--- config.mk ---
export PLATFORM = ihp-sg13g2
export DESIGN_NAME = intr_ctrl
export DESIGN_NICKNAME = d
export VERILOG_FILES = /design/src/rtl/intr_ctrl.sv
export SDC_FILE = /design/constraint.sdc
export NUM_CORES = 1
export LEC_CHECK = 0
export ABC_CLOCK_PERIOD_IN_PS = 2200
export BUFFER_PORTS_ARGS = -buffer_cell sg13g2_buf_2
export CORE_MARGIN = 22
export CORE_UTILIZATION = 35
export CTS_BUF_LIST = sg13g2_buf_2
export DETAILED_ROUTE_END_ITERATION = 10
export HOLD_SLACK_MARGIN = 0.15
export SLEW_MARGIN = 25
export SYNTH_ARGS = -nofsm -noshare
export SYNTH_HDL_FRONTEND = slang
export SYNTH_SLANG_ARGS = --single-unit
--- constraint.sdc ---
create_clock -name clk -period 2.2 [get_ports clk]
set_input_delay 0.22 -clock clk [delete_from_list [all_inputs] [get_ports clk]]
set_output_delay 0.22 -clock clk [all_outputs]
set_load 0.03 [all_outputs]
--- src/rtl/intr_ctrl.sv ---
// intr_ctrl: synchronizes, latches and masks device requests into cp0 intr[N_IRQ-1:0].
//   clk     system clock
//   clr     asynchronous active-high reset
//   dev_req raw device request lines, asynchronous to clk
//   addr    register index: 0 PEND, 1 MASK, 2 MODE, 3 ID, 4 LOST
//   WE/Din  bus write strobe and data
//   Dout    combinational read data
//   intr    PEND & MASK to cp0
//   any_irq OR of intr
module intr_ctrl #(
    parameter int N_IRQ       = 6,
    parameter int SYNC_STAGES = 2,
    parameter int LOST_W      = 8
) (
    input  logic             clk,
    input  logic             clr,
    input  logic [N_IRQ-1:0] dev_req,
    input  logic [2:0]       addr,
    input  logic             WE,
    input  logic [31:0]      Din,
    output logic [31:0]      Dout,
    output logic [N_IRQ-1:0] intr,
    output logic             any_irq
);
    logic [SYNC_STAGES-1:0][N_IRQ-1:0] s;
    logic [N_IRQ-1:0] prev, pend, mask, mode, synced, edge_ev, w1c, pend_next;
    logic [LOST_W-1:0] lost;
    logic [31:0] id;
    logic lost_inc;
    wire unused_din = ^Din[31:N_IRQ];

    assign synced    = s[SYNC_STAGES-1];
    assign edge_ev   = synced & ~prev;
    assign w1c       = (WE && addr == 3'd0) ? Din[N_IRQ-1:0] & mode : '0;
    // Edge lines: a new event beats a same-cycle clear. Level lines follow the synced input.
    assign pend_next = (mode & ((pend & ~w1c) | edge_ev)) | (~mode & synced);
    assign lost_inc  = |(edge_ev & pend & mode);
    assign intr      = pend & mask;
    assign any_irq   = |intr;

    always_ff @(posedge clk or posedge clr) begin
        if (clr) begin
            s    <= '0;
            prev <= '0;
            pend <= '0;
            mask <= '0;
            mode <= '0;
            lost <= '0;
        end else begin
            s    <= {s[SYNC_STAGES-2:0], dev_req};
            prev <= synced;
            pend <= pend_next;
            if (WE && addr == 3'd1) mask <= Din[N_IRQ-1:0];
            if (WE && addr == 3'd2) mode <= Din[N_IRQ-1:0];
            if (WE && addr == 3'd4) lost <= '0;
            else if (lost_inc && lost != '1) lost <= lost + 1'b1;
        end
    end

    // Highest-numbered active source wins; reported as index+1 so 0 means none.
    always_comb begin
        id = '0;
        for (int i = 0; i < N_IRQ; i++) if (intr[i]) id = 32'(i + 1);
    end

    assign Dout = addr == 3'd0 ? 32'(pend) :
                  addr == 3'd1 ? 32'(mask) :
                  addr == 3'd2 ? 32'(mode) :
                  addr == 3'd3 ? id :
                  addr == 3'd4 ? 32'(lost) : '0;
endmodule

==> metrics.md, run 1 <==
| Metric | Value |
|---|---|
| Status | finished clean |
| Sequential element share of the synthesized area | 54.6% |
| Drt total wl | 7430 µm |
| Mapped Area | roughly 3900 µm² |
| Syn_area_per_cell | 17.8 µm² |
| Int Pwr | 1.46 mW |
| Critical path launch point type | flip-flop |
| WL Metal3 | around 3200 µm |
| Class of the worst hold path | flip-flop to flip-flop |
| Vias | 1,621 |
| Sw Share | 23.5% |
| Synth top area cells | dfrbpq_1, mux2_1, buf_1 |
| Proportion of layout cells with a drive suffix above 1 | 17.3% |
| Postcts setup bufs | 0 |
| Min Tclk post-route | 1470 ps |
| ANT cells | 0 |
| Fin crit share | 66.7% |
| Crit. End Element | primary output |
| Critical path cell sequence | a22oi_1 > inv_1 > o21ai_1 > mux4_1 > a21o_1 > buf_2 |
| Nets | 325 |
| Leak Pwr | 416 nW |
| R2R cell count | 6 |
| Clk Latency, worst-skew pair | 270 ps |
| RD Place Congestion | 0.512 |
| Initial antenna violation count | 0 |
| WL Metal2 | ~4000 µm |
| Logic gate share of total power | 18.7% |
| Count of final setup violators | 0 |
| Total Power | 1.91 mW |
| Maximum vdd drop | just under 0.003 V |
| WL/cell | 26.3 µm |
| Hold EP | synced[5] |
| Largest net degree at the start of global routing | 9 |
| Post-DP HPWL | slightly below 6000 µm |
| Worst Tran Pin Value | between 200 and 300 ps |
| Row count | 27 |
| Crit path buf inv count | 2 |
| Max cap viols | 0 |
| Routed Antenna Nets | 0 |
| Crit path depth | 6 |
| Max-slew violations | 0 |
| Worst setup path start | mask[4] |
| Tapcell Cnt | 0 |
| CP max stage delay | around 230 ps |
| Worst r2r dst | lost[6] |
| H-tree levels | 3 |
| Arr. time, crit path | approximately 1300 ps |
| Reg clk slew, reported paths | 80 ps |
| Share of total power in sequential cells | 67.7% |
| Drc violations | 0 |
| First-pass GRT wire length | 11,500 µm |
| Initial Utilization | 36.5% |
| Hold Path Stages | 0 |
| Largest fanout on the critical path | 4 |
| Max-slew headroom | 88.2% |
| Clk sink count | between 40 and 50 |
| Overall global routing resource usage | under 10% |
| Area share of the largest cell type after synthesis | 54.6% |
| Die width | roughly 150 µm |
| CTS root buffer | buf_2 |
| Post-Syn Instances | 222 |
| Iter 0 DRT Violations | 71 |
| Vias per Instance | 5.73 |
| Final Hold Vio Count | 0 |
| CP Data Required Time | 1980 ps |
| Family with the most delay on the worst path | compound AO/OA/AOI/OAI gates |
| Total Die Area | 22,600 µm² |
| Synth cell count leaders | dfrbpq_1, buf_1, inv_1 |
| Power Dens Cells | 420 nW/µm² |
| Most frequent cell after synthesis | dfrbpq_1 |
| Most used DFF post-synth | dfrbpq_1 |
| Die height | 150 µm |
| Setup TNS | 0 ps |
| Boundary Pins | 83 |
| CTS tree | done |
| Synth Warn # | 1 |
| Yosys reg bits | 44 |
| Worst setup path class | flip-flop to primary output |
| Clk buf depth | 2 |
| CTS Buf Count | 9 |
| Area leader, netlist | dfrbpq_1 |
| RSZ-0062 raised after global routing | no |
| Max stage delay cell, worst path | dfrbpq_1 |
| Utilization after layout | 42.0% |
| Worst r2r src | mode[4] |
| Clock network fraction of design power | 13.6% |
| Synth-to-Final Area Change | 15.1% |
| Vias in the first global route | 1,706 |
| Hold Path Origin | s[5] |
| Metal4 wire len | roughly 240 µm |
| NetSw | 0.449 mW |
| Pins over their fanout limit | 0 |
| Fillers | 661 |
| Max Clock Freq | 682 MHz |
| I/O Buffers | 32 |
| Distinct cell type count after synthesis | 30 |
| 1st-pass router iterations | 4 |
| Skew final | 20.1 ps |
| Reg2Reg Setup Slack | 1010 ps |
| Final global-route overflow total | 0 |
| Core area | approximately 11,000 µm² |
## power by group through the flow
stage	logic [mW]	registers (mW)	clock network, mW
after floorplan	0.269	1.28	0
after global placement	0.337	1.31	0
after detailed placement	0.341	1.31	0
after CTS	0.351	1.29	0.267
after global routing	0.389	1.30	0.289
final	0.356	1.29	0.260
## placed cells by master (no fill, tap or decap)
cell and count:
dfrbpq_1 44, buf_2 42, inv_1 25, tielo 24
nand2_1 18, mux2_1 14, a21oi_1 14, dlygate4sd3_1 13
and2_1 11, o21ai_1 10, a22oi_1 8, a21o_1 7
buf_1 7, nor2b_1 6, nand3_1 6, a221oi_1 5
nor2_1 4, nand4_1 3, nand2b_1 3, nor2_2 2
nor2b_2 2, mux2_2 2, mux4_1 2, or2_1 2
nor3_1 2, and4_1 2, and3_1 2, nand3b_1 2
inv_2 1
## worst reg2reg max path: cells and delay by family (launching register included)
kind | cells | stage delay [ps]
buf+inv | 1 | 180
flops | 1 | 230
compound gates | 3 | 270
simple gates | 2 | 390
## through the flow
stage | instance area (µm²) | std cells | setup slack [ps] | hold WS, ps
final | 4550 | 283 | 733 | 198
after floorplan | 4120 | 245 | 1000 | 184
after CTS | 4480 | 279 | 717 | 153
after global placement | 4230 | 257 | 872 | 184
after detailed placement | 4230 | 257 | 889 | 184
after global routing | 4550 | 283 | 590 | 205
## timing repair
action / in CTS / in global routing
hold endpoints to repair: 10 / 6
hold buffers: 9 / 4
gates resized for setup: 0 / 0
## worst max path at each step
stage	endpoint	slack (ps)
after floorplan	lost[0]	1000
after global placement	Dout[0]	870
after detailed placement	Dout[0]	890
after CTS	Dout[1]	720
after global routing	Dout[1]	590
final	Dout[1]	730
## sequential cells by signal, indices dropped and copies added (netlist names)
name	flops
lost	8
mask	6
mode	6
pend	6
prev	6
s	6
synced	6
## logic make-up (layout without fill, tap and decap cells)
kind of cell,after synthesis,in the layout,synth area share (%)
AOI/OAI and AO/OA,44,44,11.8
other,1,24,0.184
and+or+nand+nor,65,65,15.0
muxes,18,18,9.38
DFF,44,44,54.6
buffers and inverters,50,88,9.05
## per-layer routing
layer / part of all wire, % / up-vias / track usage (%)
Metal1: - / 868 / -
Metal2: 54 / 713 / 12.2
Metal3: 43 / 40 / 7.32
Metal4: 3.2 / 0 / 0.168
Metal5: 0 / - / 0
## final cells by class
| class | count | area (µm²) | area share [%] |
|---|---|---|---|
| Sequential cell | 44 | 2160 | 47.4 |
| Multi-Input combinational cell | 127 | 1430 | 31.4 |
| Timing Repair Buffer | 53 | 562 | 12.4 |
| Tie cell | 24 | 174 | 3.83 |
| Inverter | 22 | 122 | 2.67 |
| Clock buffer | 9 | 81.6 | 1.80 |
| Clock inverter | 4 | 21.8 | 0.479 |
(Power assumes the default switching activity.)
==> run 2, diff against run 1 <==
--- a/config.mk
+++ b/config.mk
@@ -5,7 +5,7 @@
 export SDC_FILE = /design/constraint.sdc
 export NUM_CORES = 1
 export LEC_CHECK = 0
-export ABC_CLOCK_PERIOD_IN_PS = 2200
+export ABC_CLOCK_PERIOD_IN_PS = 1400
 export BUFFER_PORTS_ARGS = -buffer_cell sg13g2_buf_2
 export CORE_MARGIN = 22
 export CORE_UTILIZATION = 35
==> constraint.sdc (replaced) <==
create_clock -name clk -period 1.4 [get_ports clk]
set_input_delay 0.14 -clock clk [delete_from_list [all_inputs] [get_ports clk]]
set_output_delay 0.14 -clock clk [all_outputs]
set_load 0.03 [all_outputs]
==> run 2 against run 1 <==
Sequential power up 58%. Via count increased by 0.68%. Clock power rose by 53%. Core utilization up 1.0 points. Sequential share of layout area decreased by 0.84 points. Largest power group unchanged.
==> metrics.md, run 2 (synthesized netlist as in run 1, its figures left out) <==
| Metric | Value |
|---|---|
| ANT cells | 0 |
| Vias per Instance | 5.61 |
| Power Dens Cells | 652 nW/µm² |
| Core area | 10,800 µm² |
| WL Metal2 | 4180 µm |
| Largest net degree at the start of global routing | 9 |
| Top reg by flops | lost |
| Boundary Pins | 83 |
| Metal4 wire len | 226 µm |
| Drc violations | 0 |
| Post-DP HPWL | 6010 µm |
| CTS root buffer | buf_2 |
| Maximum vdd drop | 0.00604 V |
| Cell area after layout | roughly 4700 µm² |
| Max cap viols | 0 |
| CP Data Required Time | 1260 ps |
| Routed Antenna Nets | 0 |
| Count of final setup violators | 0 |
| Die height | about 150 µm |
| Leak Pwr | 407 nW |
| Skew final | 7.94 ps |
| Total Die Area | 22,600 µm² |
| CP max stage delay | 220 ps |
| RSZ-0062 raised after global routing | yes |
| Fillers | slightly below 700 |
| Tapcell Cnt | 0 |
| Arr. time, crit path | around 1200 ps |
| Drt total wl | 7610 µm |
| Initial antenna violation count | 0 |
| Initial Utilization | 36.5% |
| Worst setup path start | pend[3] |
| Largest fanout on the critical path | 4 |
| Clk Latency, worst-skew pair | 250 ps |
| CTS tree | done |
| Critical path cell sequence | a22oi_1 > inv_1 > o21ai_1 > mux4_1 > a21o_1 > buf_8 |
| Critical path launch point type | flip-flop |
| Cell Count, Final, Fillers Out | approximately 290 |
| 1st-pass router iterations | 4 |
| First-pass GRT wire length | about 12,000 µm |
| Final Hold Vio Count | 0 |
| WL Metal3 | approximately 3200 µm |
| RD Place Congestion | 0.512 |
| Min Tclk post-route | 1330 ps |
| CTS Buf Count | 9 |
| Worst r2r src | mode[3] |
| Max reg flops | 8 |
| Synth-to-Final Area Change | 17.9% |
| Max stage delay cell, worst path | dfrbpq_2 |
| Row count | 27 |
| Nets | 333 |
| Clk sink count | 44 |
| Reg area | 2170 µm² |
| Placed Cells | 262 |
| Placement Cell Area | between 4000 and 5000 µm² |
| Class of the worst hold path | input pin to async pin |
| I/O Buffers | 32 |
| Worst setup path class | flip-flop to primary output |
| Max-slew headroom | 90.8% |
| Utilization after layout | 43.0% |
| H-tree levels | 3 |
| Die width | around 150 µm |
| Overall global routing resource usage | about 5% |
| Final global-route overflow total | 0 |
| Vias in the first global route | between 1,500 and 2,000 |
| Max Clock Freq | 749 MHz |
| Total Power | 3.04 mW |
| Area of the multi-input gates | 1440 µm² |
| Fin crit share | 95.4% |
| Most frequent cells in the layout | buf_2, dfrbpq_1, inv_1 |
| Iter 0 DRT Violations | 86 |
| Reg clk slew, reported paths | about 70 ps |
| WL/cell | 26.2 µm |
| Crit. End Element | primary output |
| Most common cell after layout, fill and taps aside | buf_2 |
| Proportion of layout cells with a drive suffix above 1 | 20.6% |
| Pins over their fanout limit | 0 |
| Status | finished clean |
| Max-slew violations | 0 |
| Clk buf depth | 2 |
| Worst Tran Pin Value | 230 ps |
| Vias | between 1,500 and 2,000 |
-- run 2: repair_timing --
item | CTS | global route
pin swaps | 1 | 2
endpoints found under the setup margin | 1 | 3
resized for setup | 2 | 11
endpoints found under the hold margin | 25 | 0
hold buffers | 13 | 0
setup buffers | 2 | 1
-- run 2: worst max-delay path, delay by kind of cell (launching register included) --
kind	cells	cell delay, ps
DFF	1	220
AOI/OAI and AO/OA	3	360
buffers and inverters	2	150
muxes	1	210
-- run 2: final cells by class --
cell class,count,share of cell area [%]
clock inverter,4,0.468
sequential,44,46.6
multi-input combinational,127,30.9
clock buffer,9,1.75
inverter,22,2.61
timing repair buffer,61,13.9
tie,24,3.74
-- run 2: metrics by stage --
| step | hold slack [ps] | setup WS [ps] | TNS (ps) |
|---|---|---|---|
| 2_1_floorplan | 172 | 284 | 0 |
| 3_3_place_gp | 184 | 279 | 0 |
| 3_5_place_dp | 184 | 287 | 0 |
| 4_1_cts | 169 | 2.93 | 0 |
| 5_1_grt | 156 | -0.139 | -0.139 |
| 6_report | 177 | 65.0 | 0 |
-- run 2: worst paths after layout --
kind | to | slack [ps] | depth (start not counted)
min reg2reg | synced[4] | 200 | 0
max in group asynchronous | mode[4] | 810 | 4
min | s[3] | 180 | 2
max | Dout[1] | 70 | 6
min in group clk | synced[4] | 200 | 0
max reg2reg | lost[3] | 300 | 5
-- run 2: power by group --
part	switching [mW]	total (mW)	internal, mW
sequential	0.126	2.04	1.92
clock	0.263	0.399	0.136
combinational	0.319	0.592	0.274
total	0.707	3.04	2.33
-- run 2: metal layers --
layer	track usage (%)	up-vias	part of all wire, %
Metal1	-	884	-
Metal2	12.1	706	55
Metal3	7.86	42	42
Metal4	0.147	0	3.0
Metal5	0	-	0
==> run 3, diff against run 2 <==
--- a/config.mk
+++ b/config.mk
@@ -8,10 +8,11 @@
 export ABC_CLOCK_PERIOD_IN_PS = 1400
 export BUFFER_PORTS_ARGS = -buffer_cell sg13g2_buf_2
 export CORE_MARGIN = 22
-export CORE_UTILIZATION = 35
+export CORE_UTILIZATION = 50
 export CTS_BUF_LIST = sg13g2_buf_2
 export DETAILED_ROUTE_END_ITERATION = 10
 export HOLD_SLACK_MARGIN = 0.15
+export PLACE_DENSITY = 0.8
 export SLEW_MARGIN = 25
 export SYNTH_ARGS = -nofsm -noshare
 export SYNTH_HDL_FRONTEND = slang
==> run 3 against run 2 <==
Final area shrank 0.97%. Clock skew shrank 2.4 ps. Critical endpoint unchanged. Core utilization grew 17 points. Highest routed layer unchanged. Largest power group unchanged. Die area shrank 22%. Largest cell class unchanged. Cell count shrank 2.4%. Worst hold slack gained 24 ps.
==> metrics.md, run 3 (synthesized netlist as in run 1, its figures left out) <==
| Metric | Value |
|---|---|
| Max reg flops | 8 |
| Pins over their fanout limit | 0 |
| Core area | 7680 µm² |
| CTS root buffer | buf_2 |
| R2R cell count | 5 |
| Worst setup margin | 74.1 ps |
| Placement Cell Area | 4250 µm² |
| Initial antenna violation count | 0 |
| Largest fanout on the critical path | 4 |
| Power Dens Cells | approximately 650 nW/µm² |
| WL Metal2 | 4040 µm |
| Cell area after layout | 4610 µm² |
| Final global-route overflow total | 0 |
| Fillers | 395 |
| Clk buf depth | 2 |
| Logic gate share of total power | 19.2% |
| Top reg by flops | lost |
| Area of the multi-input gates | 1440 µm² |
| Most frequent cells in the layout | buf_2, dfrbpq_1, inv_1 |
| Clk sink count | between 40 and 50 |
| ANT cells | 0 |
| Most common cell after layout, fill and taps aside | buf_2 |
| Drt total wl | 7200 µm |
| RD Place Congestion | 0.536 |
| Count of final setup violators | 0 |
| Clock network fraction of design power | 13.0% |
| Total Die Area | about 18,000 µm² |
| Arr. time, crit path | between 1000 and 1500 ps |
| Critical path launch point type | flip-flop |
| Drc violations | 0 |
| Worst Setup Slack post-DPL | about 220 ps |
| Vias | 1,617 |
| Vias per Instance | 5.69 |
| Status | finished clean |
| RSZ-0062 raised after global routing | yes |
| I/O Buffers | 32 |
| Leak Pwr | approximately 220 nW |
| Class of the worst hold path | flip-flop to flip-flop |
| Crit. End Element | primary output |
| Min Tclk post-route | 1330 ps |
| Max stage delay cell, worst path | dfrbpq_2 |
| Clk Latency, worst-skew pair | between 200 and 300 ps |
| Placed Cells | 257 |
| Max-slew headroom | 88.2% |
| Final Hold Vio Count | 0 |
| Tapcell Cnt | 0 |
| Die width | 133 µm |
| Nets | about 330 |
| Max-slew violations | 0 |
| Max Clock Freq | 754 MHz |
| Routed Antenna Nets | 0 |
| CP Data Required Time | 1260 ps |
| Synth-to-Final Area Change | 16.7% |
| Int Pwr | 2.32 mW |
| Total Power | 3.02 mW |
| Metal4 wire len | 152 µm |
| Utilization after layout | 60.0% |
| CP max stage delay | 210 ps |
| 1st-pass router iterations | 4 |
| Hold Path Stages | 0 |
| Maximum vdd drop | 0.00416 V |
| Vias in the first global route | between 1,500 and 2,000 |
| Fin crit share | roughly 95% |
| Proportion of layout cells with a drive suffix above 1 | 20.8% |
| Reg clk slew, reported paths | around 70 ps |
| Initial Utilization | 51.4% |
| Die height | approximately 130 µm |
| Critical path cell sequence | a22oi_1 > inv_1 > o21ai_1 > mux4_1 > a21o_1 > buf_8 |
| Row count | 23 |
| Worst setup path class | flip-flop to primary output |
| H-tree levels | 3 |
| NetSw | 0.700 mW |
| CTS Buf Count | 9 |
| Cell Count, Final, Fillers Out | 284 |
| Skew final | 5.55 ps |
| Sw Share | 23.2% |
| CTS tree | done |
| Largest net degree at the start of global routing | 9 |
| Uppermost layer routed | Metal4 |
| WL/cell | 25.3 µm |
| Overall global routing resource usage | 5.87% |
| Iter 0 DRT Violations | 66 |
| Share of total power in sequential cells | 67.8% |
| Reg area | 2160 µm² |
| First-pass GRT wire length | 11,200 µm |
| WL Metal3 | 3000 µm |
| Post-DP HPWL | 5710 µm |
| Max cap viols | 0 |
| Worst Tran Pin Value | 295 ps |
| Boundary Pins | 83 |
[run 3: changes by cell type in the layout (fill, tap and decap cells not counted), sizes merged]
cell / delta
buf: -7
[run 3: stage by stage]
step,hold slack [ps],TNS (ps)
2_1_floorplan,172,0
5_1_grt,205,-42.3
4_1_cts,201,0
3_5_place_dp,184,0
6_report,201,0
3_3_place_gp,184,0
[run 3: final cells by class]
type | instances | share of cell area [%]
Multi-Input combinational cell | 127 | 31.2
Tie cell | 24 | 3.78
Inverter | 22 | 2.64
Timing Repair Buffer | 54 | 13.2
Clock inverter | 4 | 0.472
Sequential cell | 44 | 47.0
Clock buffer | 9 | 1.77
[run 3: worst max-delay path, delay by kind of cell, from the launching register on]
| kind | cells | cell delay (ps) |
|---|---|---|
| buffers and inverters | 2 | 150 |
| DFF | 1 | 210 |
| AOI/OAI and AO/OA | 3 | 370 |
| muxes | 1 | 200 |
[run 3: repair_timing]
action	4_1_cts	5_1_grt
endpoints found under the setup margin	0	2
hold buffers	13	0
gates resized for setup	0	11
hold endpoints to repair	24	0
setup buffers	0	1
[run 3: power by group through the flow]
stage	registers [mW]	clock network [mW]	logic, mW
6_report	2.05	0.392	0.579
5_1_grt	2.06	0.449	0.633
4_1_cts	2.04	0.401	0.561
3_5_place_dp	2.06	0	0.536
3_3_place_gp	2.06	0	0.521
2_1_floorplan	2.02	0	0.422
[run 3: worst paths after layout]
path,slack (ps),from,to
min reg2reg,200,s[2],synced[2]
max in group asynchronous,790,clr,synced[1]
max,70,pend[4],Dout[1]
max reg2reg,210,mode[3],lost[2]
min in group asynchronous,250,clr,mask[2]
min,200,s[2],synced[2]
[run 3: per-layer routing]
layer | vias to the layer above | GRT usage, %
Metal3 | 33 | 8.98
Metal1 | 870 | -
Metal2 | 714 | 15.1
Metal4 | 0 | 0.134
Metal5 | - | 0
